==> config.mk <==
export PLATFORM = ihp-sg13g2
export DESIGN_NAME = instr_encoder_flat
export DESIGN_NICKNAME = d
export VERILOG_FILES = /design/src/rtl/instr_encoder_if.sv /design/src/rtl/instr_encoder.sv /design/src/flat_wrapper.sv
export SDC_FILE = /design/constraint.sdc
export NUM_CORES = 1
export LEC_CHECK = 0
export BUFFER_PORTS_ARGS = -buffer_cell sg13g2_buf_4
export CORE_UTILIZATION = 45
export DETAILED_ROUTE_END_ITERATION = 10
export GPL_TIMING_DRIVEN = 1
export PLACE_DENSITY = 0.8
export RECOVER_POWER = 50
export SETUP_SLACK_MARGIN = 0.2
export SLEW_MARGIN = 20
export SYNTH_ARGS = -nofsm -noshare
export SYNTH_HDL_FRONTEND = slang
export SYNTH_SLANG_ARGS = --single-unit
==> constraint.sdc <==
create_clock -name clk -period 2.3 [get_ports clk]
set_clock_uncertainty 0.2 [all_clocks]
set_input_delay 0.115 -clock clk [delete_from_list [all_inputs] [get_ports clk]]
set_output_delay 0.115 -clock clk [all_outputs]
set_load 0.02 [all_outputs]
==> src/rtl/instr_encoder_if.sv <==
// Request and memory-write bus for instr_encoder. The host drives requests
// through the master modport; the encoder serves the slave modport.
interface instr_encoder_if;
  logic        req_valid;
  logic        req_ready;
  logic [1:0]  req_kind;
  logic [3:0]  req_cond;
  logic [3:0]  req_cmd;
  logic        req_imm;
  logic        req_s;
  logic        req_load;
  logic [3:0]  req_rn;
  logic [3:0]  req_rd;
  logic [23:0] req_operand;
  logic        req_last;
  logic        mem_we;
  logic [31:0] mem_adr;
  logic [31:0] mem_wd;

  modport master (
    output req_valid, req_kind, req_cond, req_cmd, req_imm, req_s, req_load,
           req_rn, req_rd, req_operand, req_last,
    input  req_ready, mem_we, mem_adr, mem_wd
  );

  modport slave (
    input  req_valid, req_kind, req_cond, req_cmd, req_imm, req_s, req_load,
           req_rn, req_rd, req_operand, req_last,
    output req_ready, mem_we, mem_adr, mem_wd
  );
endinterface

==> src/rtl/instr_encoder.sv <==
// Program loader: encodes field-level requests into ARM words and writes them
// sequentially to memory, holding the core in reset until loading completes.
// Define INSTR_ENCODER_CHECKSUM_EN to build the XOR checksum of written words.
module instr_encoder #(
  parameter logic [31:0] BASE_ADDR = 32'h0000_0000,
  parameter int unsigned MAX_WORDS = 64
) (
  input  logic            clk,
  input  logic            reset,
  input  logic            start,
  instr_encoder_if.slave  bus,
  output logic            cpu_reset,
  output logic            done,
  output logic            err,
  output logic [31:0]     checksum
);
  localparam int unsigned    CW  = $clog2(MAX_WORDS + 1);
  localparam logic [CW-1:0]  CAP = CW'(MAX_WORDS);

  typedef enum logic [1:0] {IDLE, LOAD, DONE} state_e;

  state_e        state_q, state_d;
  logic [CW-1:0] count_q, count_d;
  logic          pend_q, pend_d;
  logic          err_q, err_d;
  logic          we_q, we_d;
  logic [31:0]   adr_q, adr_d;
  logic [31:0]   wd_q, wd_d;

  logic          ready;
  logic          xfer;
  logic          legal;
  logic          wr;
  logic          clear;
  logic [31:0]   word;

  always_comb begin
    word  = '0;
    legal = 1'b1;
    case (bus.req_kind)
      2'b00: begin
        word = {bus.req_cond, 2'b00, bus.req_imm, bus.req_cmd, bus.req_s,
                bus.req_rn, bus.req_rd, bus.req_operand[11:0]};
        case (bus.req_cmd)
          4'b0100, 4'b0010, 4'b0000, 4'b1100, 4'b0001: legal = 1'b1;
          default:                                     legal = 1'b0;
        endcase
      end
      2'b01: word = {bus.req_cond, 2'b01, ~bus.req_imm, 4'b1100, bus.req_load,
                     bus.req_rn, bus.req_rd, bus.req_operand[11:0]};
      2'b10: word = {bus.req_cond, 2'b10, 2'b10, bus.req_operand};
      default: legal = 1'b0;
    endcase
  end

  // pend_q marks an accepted req_last; it blocks further requests and forces
  // DONE on the next edge whether or not that request produced a write.
  assign ready = (state_q == LOAD) && (count_q < CAP) && !pend_q;
  assign xfer  = bus.req_valid && ready;
  assign wr    = xfer && legal;
  assign clear = start && (state_q != LOAD);

  always_comb begin
    state_d = state_q;
    count_d = count_q;
    pend_d  = pend_q;
    err_d   = err_q;
    we_d    = 1'b0;
    adr_d   = adr_q;
    wd_d    = wd_q;
    unique case (state_q)
      IDLE, DONE: begin
        if (start) begin
          state_d = LOAD;
          count_d = '0;
          pend_d  = 1'b0;
          err_d   = 1'b0;
        end
      end
      LOAD: begin
        if (pend_q) begin
          state_d = DONE;
          pend_d  = 1'b0;
        end else if (count_q == CAP) begin
          state_d = DONE;
          err_d   = 1'b1;
        end else if (xfer) begin
          if (legal) begin
            we_d    = 1'b1;
            adr_d   = BASE_ADDR + (32'(count_q) << 2);
            wd_d    = word;
            count_d = count_q + 1'b1;
          end else begin
            err_d = 1'b1;
          end
          if (bus.req_last) pend_d = 1'b1;
        end
      end
      default: state_d = IDLE;
    endcase
  end

  always_ff @(posedge clk or negedge reset) begin
    if (!reset) begin
      state_q <= IDLE;
      count_q <= '0;
      pend_q  <= 1'b0;
      err_q   <= 1'b0;
      we_q    <= 1'b0;
      adr_q   <= BASE_ADDR;
      wd_q    <= '0;
    end else begin
      state_q <= state_d;
      count_q <= count_d;
      pend_q  <= pend_d;
      err_q   <= err_d;
      we_q    <= we_d;
      adr_q   <= adr_d;
      wd_q    <= wd_d;
    end
  end

`ifdef INSTR_ENCODER_CHECKSUM_EN
  logic [31:0] chk_q;

  always_ff @(posedge clk or negedge reset) begin
    if (!reset)     chk_q <= '0;
    else if (clear) chk_q <= '0;
    else if (wr)    chk_q <= chk_q ^ word;
  end

  assign checksum = chk_q;
`else
  assign checksum = '0;
`endif

  assign bus.req_ready = ready;
  assign bus.mem_we    = we_q;
  assign bus.mem_adr   = adr_q;
  assign bus.mem_wd    = wd_q;
  assign cpu_reset     = (state_q != DONE);
  assign done          = (state_q == DONE);
  assign err           = err_q;
endmodule
==> src/flat_wrapper.sv <==
// flat-port wrapper written by rule: the top's interface ports become plain ports
module instr_encoder_flat 
#(
  parameter logic [31:0] BASE_ADDR = 32'h0000_0000,
  parameter int unsigned MAX_WORDS = 64
)
  (clk, reset, start, cpu_reset, done, err, checksum, bus_req_valid, bus_req_kind, bus_req_cond, bus_req_cmd, bus_req_imm, bus_req_s, bus_req_load, bus_req_rn, bus_req_rd, bus_req_operand, bus_req_last, bus_req_ready, bus_mem_we, bus_mem_adr, bus_mem_wd);
  instr_encoder_if bus_i ();
  input  logic clk;
  input  logic reset;
  input  logic start;
  output logic cpu_reset;
  output logic done;
  output logic err;
  output logic [31:0] checksum;
  input wire logic [$bits(bus_i.req_valid)-1:0] bus_req_valid;
  input wire logic [$bits(bus_i.req_kind)-1:0] bus_req_kind;
  input wire logic [$bits(bus_i.req_cond)-1:0] bus_req_cond;
  input wire logic [$bits(bus_i.req_cmd)-1:0] bus_req_cmd;
  input wire logic [$bits(bus_i.req_imm)-1:0] bus_req_imm;
  input wire logic [$bits(bus_i.req_s)-1:0] bus_req_s;
  input wire logic [$bits(bus_i.req_load)-1:0] bus_req_load;
  input wire logic [$bits(bus_i.req_rn)-1:0] bus_req_rn;
  input wire logic [$bits(bus_i.req_rd)-1:0] bus_req_rd;
  input wire logic [$bits(bus_i.req_operand)-1:0] bus_req_operand;
  input wire logic [$bits(bus_i.req_last)-1:0] bus_req_last;
  output wire logic [$bits(bus_i.req_ready)-1:0] bus_req_ready;
  output wire logic [$bits(bus_i.mem_we)-1:0] bus_mem_we;
  output wire logic [$bits(bus_i.mem_adr)-1:0] bus_mem_adr;
  output wire logic [$bits(bus_i.mem_wd)-1:0] bus_mem_wd;
  assign bus_i.req_valid = bus_req_valid;
  assign bus_i.req_kind = bus_req_kind;
  assign bus_i.req_cond = bus_req_cond;
  assign bus_i.req_cmd = bus_req_cmd;
  assign bus_i.req_imm = bus_req_imm;
  assign bus_i.req_s = bus_req_s;
  assign bus_i.req_load = bus_req_load;
  assign bus_i.req_rn = bus_req_rn;
  assign bus_i.req_rd = bus_req_rd;
  assign bus_i.req_operand = bus_req_operand;
  assign bus_i.req_last = bus_req_last;
  assign bus_req_ready = bus_i.req_ready;
  assign bus_mem_we = bus_i.mem_we;
  assign bus_mem_adr = bus_i.mem_adr;
  assign bus_mem_wd = bus_i.mem_wd;
  instr_encoder #(.BASE_ADDR(BASE_ADDR), .MAX_WORDS(MAX_WORDS)) u_core (.clk(clk), .reset(reset), .start(start), .bus(bus_i), .cpu_reset(cpu_reset), .done(done), .err(err), .checksum(checksum));
endmodule
Word-level counts from Yosys, hierarchy flattened
Cells that the tools add are included.
W data, S select, Z words.

word-level totals
  register bits after elaboration = 51
  bits of input ports = 50
  output and inout port bits = 101
  word-level logic and storage cells = 75

operators by class
  add/subtract/negate cells = 1
  order comparisons = 1
  eq/ne operators = 18
  mux-type cells = 29
  bitwise operators = 3
  reductions and logical operators = 16

operators by type and width
  kind                   count
  $pmux W32 S3           1
  $mux W7                5
  $mux W1                15
  $pmux W7 S2            1
  $reduce_and A5 Y1      2
  $ne A2 B2 Y1 const B   4
  $add A7 B1 Y7 const B  1
  $eq A7 B7 Y1 const B   1
  $lt A7 B7 Y1 const B   1
  $mux W2                3
  $ne A3 B2 Y1 const B   2
  $pmux W1 S2            3
  $reduce_and A6 Y1      1
  $reduce_or A5 Y1       1
  $eq A2 B1 Y1 const B   2
  $eq A2 B2 Y1 const B   2
  $eq A4 B1 Y1 const B   1
  $eq A4 B2 Y1 const B   1
  $eq A4 B3 Y1 const B   1
  $eq A4 B4 Y1 const B   1
  $logic_not A2 Y1       2
  $logic_not A4 Y1       1
  $ne A2 B1 Y1 const B   2
  $pmux W2 S2            1
  other kinds (7)        13

Depth between registers and ports, before layout
Gate-level depths: netlist of run 1.

  depth after elaboration = 9
  gate-level depth with buffers = 9
  gate-level depth less buffers = 6

Least setup slack after synthesis of run 1
OpenSTA, ideal clock, no wires.

  kind = register to register
  from = register u_core.state_q[1]
  to = register u_core.count_q[3]
  library setup time = 128 ps
  arrival = 1001 ps
  data required time = 1972 ps
  path slack = 970 ps
  cell stages (with the launch flop) = 8
  buffers on the path = 2
  period minus slack after synthesis = 1330 ps
  cells stage by stage = dfrbpq_1 > nand2b_2 > or4_1 > or3_1 > buf_4 > buf_8 > or4_1 > o21ai_1

on the way
  word-level cells in the longest chain between the ends = 6
  elaborated cells on any way between the ends = 15
  classes of those cells = 7 x eq/ne; 1 x mux; 7 x reduce/logical

RTL lines
  item                                RTL line                                  RTL
  start: declaration                  instr_encoder.sv:22                       state_e state_q, state_d;
  start signal: assignment            instr_encoder.sv:113                      state_q <= state_d;
  $eq A2 B1 Y1                        instr_encoder.sv:58, instr_encoder.sv:71
  $logic_and A1 B1 Y1 (2 in series)   instr_encoder.sv:58                       assign ready = (state_q == LOAD) && (count_q < CAP) && !pend_q;
  $logic_and A1 B1 Y1                 instr_encoder.sv:59                       assign xfer = bus.req_valid && ready;
  $ne A2 B1 Y1 (no source line)       -
  $reduce_and A6 Y1 (no source line)  -
  end signal: assignment              instr_encoder.sv:114                      count_q <= count_d;
  end: declaration                    instr_encoder.sv:23                       logic [CW-1:0] count_q, count_d;

Parallel ways exist; a longest one is shown, timed or not.
A chain may end at the register's enable or synchronous reset.

Worst setup path in the final report of run 1
  from = input bus_req_cmd[3]
  to = register u_core.wd_q[15] (netlist: u_core.bus.mem_wd[15])

on the way
  word-level cells in the longest chain between the ends = 5
  elaborated cells on any way between the ends = 9
  classes of those cells = 4 x eq/ne; 2 x mux; 3 x reduce/logical

RTL lines
  item                                    RTL line              RTL
  start: declaration                      flat_wrapper.sv:19    input wire logic [$bits(bus_i.req_cmd)-1:0] bus_req_cmd;
  $eq A4 B3 Y1 (tied with other cells)    instr_encoder.sv:44   case (bus.req_cmd)
  $reduce_or A5 Y1 (*)                    instr_encoder.sv:44
  $mux W1 (*)                             instr_encoder.sv:44
  $pmux W1 S2 (*)                         instr_encoder.sv:40   case (bus.req_kind)
  $reduce_and A5 Y1 (no source line) (*)  -
  end signal: assignment                  instr_encoder.sv:119  wd_q <= wd_d;
  end: declaration                        instr_encoder.sv:28   logic [31:0] wd_q, wd_d;

Mark *: on every way between the ends. The rest lies on a longest branch, timed or not.

==> results of run 1 <==
## routing by layer
metal   part of all wire, %  global-route usage, %  vias up  wire length, um
Metal1                    -                      -     1135                -
Metal2                   50                   21.1     1027             5640
Metal3                   48                   14.0       56             5380
Metal4                  2.2                      0        0              243
Metal5                    0                      0        -                0
## registers in the layout, summed over array words and instances (netlist names)
register            cells
u_core.err              1
u_core.pend_q           1
u_core.count_q          7
u_core.bus.mem_wd      32
u_core.state_q          2
u_core.bus.mem_adr      7
u_core.bus.mem_we       1
## placed cells by master, fill, tap and decap left out, types with 2 or more instances in the layout
master         count
and2_1             3
a22oi_1           14
o21ai_1           27
mux2_1            24
buf_1             65
nor2_1             8
or4_1              2
dfrbpq_1          51
nand3_1            4
nand2b_1           5
inv_1             14
nand2_1           27
tielo             57
a21oi_1            4
dlygate4sd3_1     49
nand4_1            3
buf_4             58
## power by group through the flow
| stage | Sequential [W] | Clock, W | Combinational, W |
|---|---|---|---|
| detailed placement | 0.00187 | 0 | 0.00117 |
| CTS | 0.00185 | 0.000344 | 0.00124 |
| global route | 0.00187 | 0.000375 | 0.00113 |
| floorplan | 0.00201 | 0 | 0.000471 |
| global placement | 0.00186 | 0 | 0.00115 |
| finish | 0.00184 | 0.000338 | 0.00104 |
## final cells by class
class                   instances  area [sq um]
flip-flops and latches         51          2500
inverters                      10          56.2
multi-input cells             130          1400
clock inverters                 5          27.2
clock buffers                   9           131
repair buffers                163          1980
fillers                       451          3300
tie cells                      57           414
## worst max-delay path: stages
cell           delay (ps)
dlygate4sd3_1         360
buf_4                 100
nor2_1                 30
a221oi_1              220
or3_1                 220
buf_1                 200
buf_1                 200
buf_1                 190
nand2_1                90
o21ai_1                50
## final timing paths
path | end | from | slack [ps]
worst max-delay path | u_core.bus.mem_wd[15] | bus_req_cmd[3] | 410
worst min-delay path | u_core.bus.mem_wd[23] | bus_req_cmd[2] | 10
worst max register to register | u_core.bus.mem_wd[15] | u_core.state_q[1] | 570
worst min register to register | u_core.bus.mem_adr[8] | u_core.bus.mem_adr[8] | 80
max in group asynchronous | u_core.bus.mem_wd[10] | reset | 1010
min in group asynchronous | u_core.bus.mem_wd[14] | reset | 350
## through the flow
stage                     util, %  hold WS (ps)  power (W)  instance area (sq um)  worst slack [ps]
after floorplan                 -         -3.15    0.00248                   4920               970
after global placement       59.8          66.7    0.00301                   5870               679
after detailed placement     59.8          69.5    0.00304                   5870               568
after CTS                    69.6          2.60    0.00344                   6830               457
after global routing         66.3          28.6    0.00338                   6510               353
final                        66.3          12.2    0.00322                   6510               413
## logic make-up after synthesis
logic type / share of synthesized area (%)
xor+xnor: 0.321
simple gates: 10.8
buf+inv: 13.5
compound gates: 10.2
other cells: 0.161
flops: 55.3
mux: 9.64
==> impl_metrics.yaml, run 1 <==
layout:
  final_layout_size_suffix_gt1_share_pct: 14.1
  nets: 472
  area_delta_synth_final_pct: 44.2
  num_antenna_cells: 0
  finalNonFillerCells: 425
critical_path:
  arrival_ps: 1790
  critPathCaptureType: "register"
  crit_required_ps: 2200
  reg2reg_depth: 7
  crit_fanout: 8
  start_kind: "input pin"
  worst-setup-path-type: "input pin to register"
sta:
  finalHoldViolCount: 0
  worstMarginPinSlew_ps: 321
  max-slew-margin-rel_pct: 87.2
  drv_fanout: 0
  setup_tns_ps: 0
  period_minus_slack_ps: 1890
  maxSlewViolCount: 0
  finalSetupViolations: 0
  finalCritPeriodShare_pct: 82.0
  fmax_mhz: 530
  rsz0062_at_grt: "no"
pwr:
  peakVddDrop_uv: 10500
  combPwrFrac_pct: 32.4
  p_sw_w: 0.000916
  cellPowerDensity_nw_per_um2: 495
  power.leakage_nw: 262
  swShare_pct: 28.4
  p_clk_share_pct: 10.5
  seq_power_share_pct: 57.1
  p_int_w: 0.00230
synth:
  synth_common_cells: "buf_1 (59), dfrbpq_1 (51), nand2_1 (27), o21ai_1 (27), mux2_1 (24)"
  yosysTopAreaCellShare_pct: 55.3
  ys_seq_area_share_pct: 55.3
  yosysMostFrequentCell: "buf_1"
  synth_area_leaders: "dfrbpq_1 (55%), mux2_1 (9.6%), buf_1 (9.5%)"
  synth-warning-count: 1
  synth_cells: 259
  yosysTopAreaCell: "dfrbpq_1"
  ys.flop_type: "dfrbpq_1"
  synth_cell_types: 27
  syn_area_sq_um: 4520
  synth.avg_cell_area_sq_um: 17.4
  synth_seq_cells: 51
floorplanning:
  dieArea_sq_um: 18300
  chipWidth_um: 135
  row_count: 26
  initial_core_util_pct: 46.0
  die_h_um: 135
  taps: 0
  io_pins: 151
  core-area_sq_um: 9810
global_route:
  grt_overflow: 0
  grt_pass1_vias: 2357
  grt_pass1_wl_um: 17000
  grt_usage_pct: 8.57
  antenna_found_initial: 0
  grt_max_degree: 9
clock_network:
  numCtsBuffers: 9
  h-tree-depth: 3
  cts_sinks: 51
  cts_setup_buffers: 0
  clock_path_buffers: 2
  ctsResizeCount: 0
  cts.clk_slew.worst_paths_ps: 50
  clk_latency_ps: 230
  hold_buffers: 49
  root_buffer: "buf_4"
  cts_tree: "done"
routing:
  wire_per_inst_um: 26.5
  antenna_left: 0
  routed-via-count: 2218
  drcViolationCount: 0
  drt_wl_total_um: 11300
  viasPerCell: 5.22
  drt-initial-drc-count: 171
  dr.pass1.iters: 4
run:
  maxCapViolations: 0
run_status:
  outcome: "complete, no violations"
min_path:
  holdPathStages: 4
  hold_class: "input pin to register"
place:
  finalWeightedCongestion: 0.590
  dpl.cell_count: 362
  portBuffers: 93
  hpwlAfterDp_um: 8440
Power figures use the tool's default switching activity.
==> run 2: changes to the inputs <==
==> constraint.sdc (replaced) <==
create_clock -name clk -period 1.8 [get_ports clk]
set_clock_uncertainty 0.2 [all_clocks]
set_input_delay 0.09 -clock clk [delete_from_list [all_inputs] [get_ports clk]]
set_output_delay 0.09 -clock clk [all_outputs]
set_load 0.02 [all_outputs]
==> run 2 against run 1 <==
  * Final area rose by 2.3%
  * Critical path depth fell by 4
  * Sequential cell count did not move
  * Die area did not move
  * Worst setup slack got worse by 150 ps
  * Cell count rose by 2.4%
  * Clock-buffer cell count did not move
  * Combinational power rose by 36%
==> impl_metrics.yaml, run 2 (synthesized netlist as in run 1, its figures left out) <==
sta:
  max-slew-margin-rel_pct: 85.2
  period_minus_slack_ps: 1540
  finalCritPeriodShare_pct: 85.5
  worstMarginPinSlew_ps: 370
  drv_fanout: 0
  rsz0062_at_grt: "no"
  setup_ws_ps: 261
  finalHoldViolCount: 0
  finalSetupViolations: 0
  worst_hold_slack_ps: 35.9
  maxSlewViolCount: 0
  setup_tns_ps: 0
  fmax_mhz: 650
layout:
  mostFrequentLayoutCells: "buf_1 (64), buf_4 (62), tielo (57)"
  fillers: 453
  finalNonFillerCells: 435
  final_common_cell: "buf_1"
  num_antenna_cells: 0
  area_delta_synth_final_pct: 47.4
  nets: 482
  largest_reg_flops: 32
  final_layout_size_suffix_gt1_share_pct: 16.1
place:
  pre_cts_ws_ps: 239
  dpl.cell_count: 367
  portBuffers: 93
  finalWeightedCongestion: 0.595
  hpwlAfterDp_um: 8400
global_route:
  grt_pass1_wl_um: 17700
  grt_overflow: 0
  grt_max_degree: 9
  grt_pass1_vias: 2410
  grt_usage_pct: 8.93
  antenna_found_initial: 0
critical_path:
  crit_fanout: 5
  cp_slowest_cell: "dlygate4sd3_1"
  cp_cell_sequence: "nor2b_2 > nand2b_1 > nor3_2 > o21ai_1 > dlygate4sd3_1 > nand2_1"
  worst-setup-path-type: "register to register"
  crit_required_ps: 1710
  cp_slowest_stage_delay_ps: 410
  start_kind: "register"
  critPathCaptureType: "register"
  arrival_ps: 1450
floorplanning:
  core-area_sq_um: 9810
  dieArea_sq_um: 18300
  row_count: 26
  chipWidth_um: 135
  initial_core_util_pct: 46.0
  taps: 0
  die_h_um: 135
  io_pins: 151
clock_network:
  clk_latency_ps: 230
  cts_tree: "done"
  clock_path_buffers: 2
  cts.clk_slew.worst_paths_ps: 50
  h-tree-depth: 3
  numCtsBuffers: 9
  root_buffer: "buf_4"
  cts_sinks: 51
routing:
  drt-initial-drc-count: 121
  wire_per_inst_um: 27.4
  drt_wl_total_um: 11900
  drcViolationCount: 0
  viasPerCell: 5.31
  dr.pass1.iters: 5
  routed-via-count: 2309
  antenna_left: 0
run:
  maxCapViolations: 0
pwr:
  power.leakage_nw: 254
  p_sw_w: 0.00121
  p_int_w: 0.00299
  cellPowerDensity_nw_per_um2: 630
  p_clk_share_pct: 10.5
  swShare_pct: 28.8
  combPwrFrac_pct: 33.6
  peakVddDrop_uv: 9700
  seq_power_share_pct: 55.9
run_status:
  outcome: "complete, no violations"
min_path:
  hold_class: "input pin to register"
run 2: power by group through the flow:
stage / combinational (W) / sequential (W) / clock (W)
finish: 0.00141 / 0.00234 / 0.000443
global route: 0.00153 / 0.00238 / 0.000491
CTS: 0.00161 / 0.00236 / 0.000445
detailed placement: 0.00151 / 0.00239 / 0
global placement: 0.00149 / 0.00237 / 0
floorplan: 0.000601 / 0.00257 / 0
run 2: critical path: cells and delay by family (launching register included):
kind / cells / cell delay (ps)
flip-flops: 1 / 220
AND/OR/NAND/NOR: 4 / 510
buffers and inverters: 1 / 410
AO/OA/AOI/OAI: 1 / 80
run 2: stage by stage:
| step | instance area (sq um) | utilization (%) | total power, W |
|---|---|---|---|
| after floorplan | 4920 | - | 0.00317 |
| after global placement | 5910 | 60.2 | 0.00386 |
| after detailed placement | 5910 | 60.2 | 0.00389 |
| after CTS | 6930 | 70.7 | 0.00442 |
| after global routing | 6660 | 67.8 | 0.00439 |
| final | 6660 | 67.8 | 0.00420 |
run 2: area by class of cell:
cell class	count	area (sq um)	area share, %
clock buffer	9	131	1.96
clock inverter	5	27.2	0.409
inverter	10	56.2	0.845
multi-input combinational	130	1410	21.2
sequential	51	2500	37.5
tie	57	414	6.21
timing repair buffer	173	2120	31.8
run 2: routing by layer:
layer / routed length [um] / global-route usage (%)
Metal4: 258 / 0
Metal5: 3 / 0
Metal3: 5620 / 14.1
Metal2: 6050 / 22.6
run 2: path summary, 6_finish.rpt:
check	startpoint	endpoint	slack (ps)	cells after the start
setup / recovery	u_core.state_q[0]	u_core.err	260	6
hold / removal	bus_req_kind[0]	u_core.bus.mem_wd[26]	40	4
setup reg to reg	u_core.state_q[0]	u_core.err	260	6
hold reg to reg	u_core.bus.mem_adr[5]	u_core.bus.mem_adr[5]	90	2
max in group asynchronous	reset	u_core.bus.mem_wd[26]	590	4
min in group asynchronous	reset	u_core.bus.mem_wd[17]	260	2
run 2: repair_timing:
item / CTS / global route
hold buffers: 53 / 1
endpoints found under the setup margin: 0 / 41
resized for setup: 0 / 12
setup buffers: 0 / 2
hold endpoints to repair: 40 / 1
==> run 3: changes to the inputs <==
--- a/config.mk
+++ b/config.mk
@@ -5,11 +5,12 @@
 export SDC_FILE = /design/constraint.sdc
 export NUM_CORES = 1
 export LEC_CHECK = 0
+export ABC_AREA = 1
 export BUFFER_PORTS_ARGS = -buffer_cell sg13g2_buf_4
 export CORE_UTILIZATION = 45
 export DETAILED_ROUTE_END_ITERATION = 10
 export GPL_TIMING_DRIVEN = 1
-export PLACE_DENSITY = 0.8
+export PLACE_DENSITY = 0.79
 export RECOVER_POWER = 50
 export SETUP_SLACK_MARGIN = 0.2
 export SLEW_MARGIN = 20
==> run 3 against run 2 <==
  * Combinational power shrank 13%
  * Clock-buffer cell count unchanged
  * Synthesized cell count is 24% higher
  * Via count increased by 8.4%
  * Critical endpoint is now u_core.bus.mem_wd[18]
  * Clock power increased by 0.9%
  * Register-to-register slack better by 70 ps
  * Worst setup slack got worse by 8.8 ps
  * Largest power group unchanged
==> impl_metrics.yaml, run 3 <==
run_status:
  outcome: "complete, no violations"
critical_path:
  arrival_ps: 1460
  crit_fanout: 8
  rr_startpoint: "u_core.count_q[6]"
  start_kind: "input pin"
  reg2reg_depth: 7
  cpMostUsedCell: "dlygate4sd3_1"
  cp_slowest_cell: "dlygate4sd3_1"
  regToRegSetupSlack_ps: 330
  critPathCaptureType: "register"
  cp_slowest_stage_delay_ps: 420
  worst-setup-path-type: "input pin to register"
  cp_cell_sequence: "dlygate4sd3_1 > buf_4 > nor2_2 > buf_2 > a22oi_1 > dlygate4sd3_1 > o21ai_1"
  crit_required_ps: 1710
  rr_endpoint: "u_core.bus.mem_wd[0]"
layout:
  largest_reg_flops: 32
  mostFrequentLayoutCells: "nand2_1 (68), buf_1 (63), buf_4 (59)"
  num_antenna_cells: 0
  fillers: 467
  nets: 536
  area_delta_synth_final_pct: 45.1
  final_layout_size_suffix_gt1_share_pct: 13.9
  final_common_cell: "nand2_1"
synth:
  synth_cells: 320
  synth_area_leaders: "dfrbpq_1 (54%), nand2_1 (11%), buf_1 (9.9%)"
  ys_seq_area_share_pct: 54.2
  yosysTopAreaCell: "dfrbpq_1"
  syn_area_sq_um: 4610
  synth_seq_cells: 51
  synth_cell_types: 20
  yosysMostFrequentCell: "nand2_1"
  yosysTopAreaCellShare_pct: 54.2
  synth-warning-count: 1
  ys.flop_type: "dfrbpq_1"
  synth.avg_cell_area_sq_um: 14.4
  synth_common_cells: "nand2_1 (68), buf_1 (63), dfrbpq_1 (51)"
global_route:
  grt_pass1_vias: 2592
  grt_overflow: 0
  grt_usage_pct: 8.96
  antenna_found_initial: 0
  grt_pass1_wl_um: 18100
  grt_max_degree: 9
pwr:
  cellPowerDensity_nw_per_um2: 590
  peakVddDrop_uv: 4410
  finalPower_w: 0.00395
  power.leakage_nw: 255
min_path:
  min_from: "bus_req_kind[1]"
  hold_class: "input pin to register"
  worst_hold_path.endpoint: "u_core.bus.mem_adr[7]"
  holdPathStages: 6
sta:
  rsz0062_at_grt: "no"
  drv_fanout: 0
  fmax_mhz: 646
  max-slew-margin-rel_pct: 90.4
  maxSlewViolCount: 0
  setup_tns_ps: 0
  period_minus_slack_ps: 1550
  worstMarginPinSlew_ps: 240
  finalHoldViolCount: 0
  finalSetupViolations: 0
  finalCritPeriodShare_pct: 86.0
routing:
  wl_metal2_um: 6490
  routed-wl-metal4_um: 451
  drt-initial-drc-count: 213
  dr.pass1.iters: 4
  viasPerCell: 5.12
  drcViolationCount: 0
  antenna_left: 0
  drt_wl_total_um: 12600
  wire_per_inst_um: 25.8
  route.metal3.wl_um: 5680
  routed-via-count: 2503
place:
  portBuffers: 93
  finalWeightedCongestion: 0.551
  hpwlAfterDp_um: 8720
floorplanning:
  dieArea_sq_um: 18600
  die_h_um: 136
  initial_core_util_pct: 46.6
  row_count: 26
  io_pins: 151
  chipWidth_um: 136
  core-area_sq_um: 9910
  taps: 0
run:
  maxCapViolations: 0
clock_network:
  clock_path_buffers: 2
  root_buffer: "buf_4"
  clk_latency_ps: 240
  cts_sinks: 51
  numCtsBuffers: 9
  h-tree-depth: 3
  cts_tree: "done"
  cts.clk_slew.worst_paths_ps: 50
  cts_setup_buffers: 0
run 3: cell type report:
cell class              instances  area, sq um  share of cell area (%)
clock buffers                   9          131                    1.95
clock inverters                 5         27.2                   0.407
inverters                      39          212                    3.17
multi-input cells             161         1380                    20.5
flip-flops and latches         51         2500                    37.3
tie cells                      57          414                    6.18
repair buffers                167         2040                    30.4
run 3: metal layers:
| metal | up-vias | GRT usage (%) | share of wire, % |
|---|---|---|---|
| Metal5 | - | 0 | 0 |
| Metal4 | 0 | 0.382 | 3.6 |
| Metal3 | 65 | 13.9 | 45 |
| Metal2 | 1164 | 22.6 | 51 |
| Metal1 | 1274 | - | - |
run 3: worst max path at each step:
stage	from	to	cells past startpoint
final	bus_req_kind[0]	u_core.bus.mem_wd[18]	7
after global routing	bus_req_kind[0]	u_core.bus.mem_wd[0]	9
after CTS	bus_req_kind[0]	u_core.bus.mem_wd[16]	7
after detailed placement	u_core.count_q[6]	u_core.bus.mem_wd[12]	7
after global placement	u_core.state_q[1]	u_core.bus.mem_adr[2]	7
after floorplan	u_core.count_q[6]	u_core.bus.mem_adr[7]	8
run 3: stage by stage:
stage / cells / area [sq um] / util [%] / setup WS (ps) / hold WS [ps]
floorplan: 376 / 5020 / - / 686 / -13.0
global placement: 425 / 6020 / 60.8 / 490 / 63.5
detailed placement: 425 / 6020 / 60.8 / 420 / 56.3
CTS: 489 / 7000 / 70.6 / 218 / 56.4
global route: 489 / 6690 / 67.6 / 122 / 89.8
finish: 489 / 6690 / 67.6 / 252 / 49.4
run 3: power breakdown:
group / total [W] / internal (W) / switching (W)
Sequential: 0.00227 / 0.00212 / 0.000152
Clock: 0.000447 / 0.000193 / 0.000255
Combinational: 0.00123 / 0.000438 / 0.000789
Total: 0.00395 / 0.00275 / 0.00120
run 3: kinds of logic (layout without fill, tap and decap cells):
logic type	after synthesis	after routing	share of synthesized area (%)
buffers and inverters	107	220	16.0
flip-flops	51	51	54.2
XOR/XNOR	1	1	0.315
other	1	57	0.157
AO/OA/AOI/OAI	61	61	12.7
AND/OR/NAND/NOR	99	99	16.8
run 3: timing repair:
action / in CTS / in global routing
hold buffers: 50 / 0
setup endpoints to repair: 0 / 6
hold endpoints to repair: 40 / 0
resized for setup: 0 / 5
run 3: critical path: cells and delay by family:
kind	cells	cell delay (ps)
simple gates	1	120
buf+inv	4	1050
compound gates	2	190
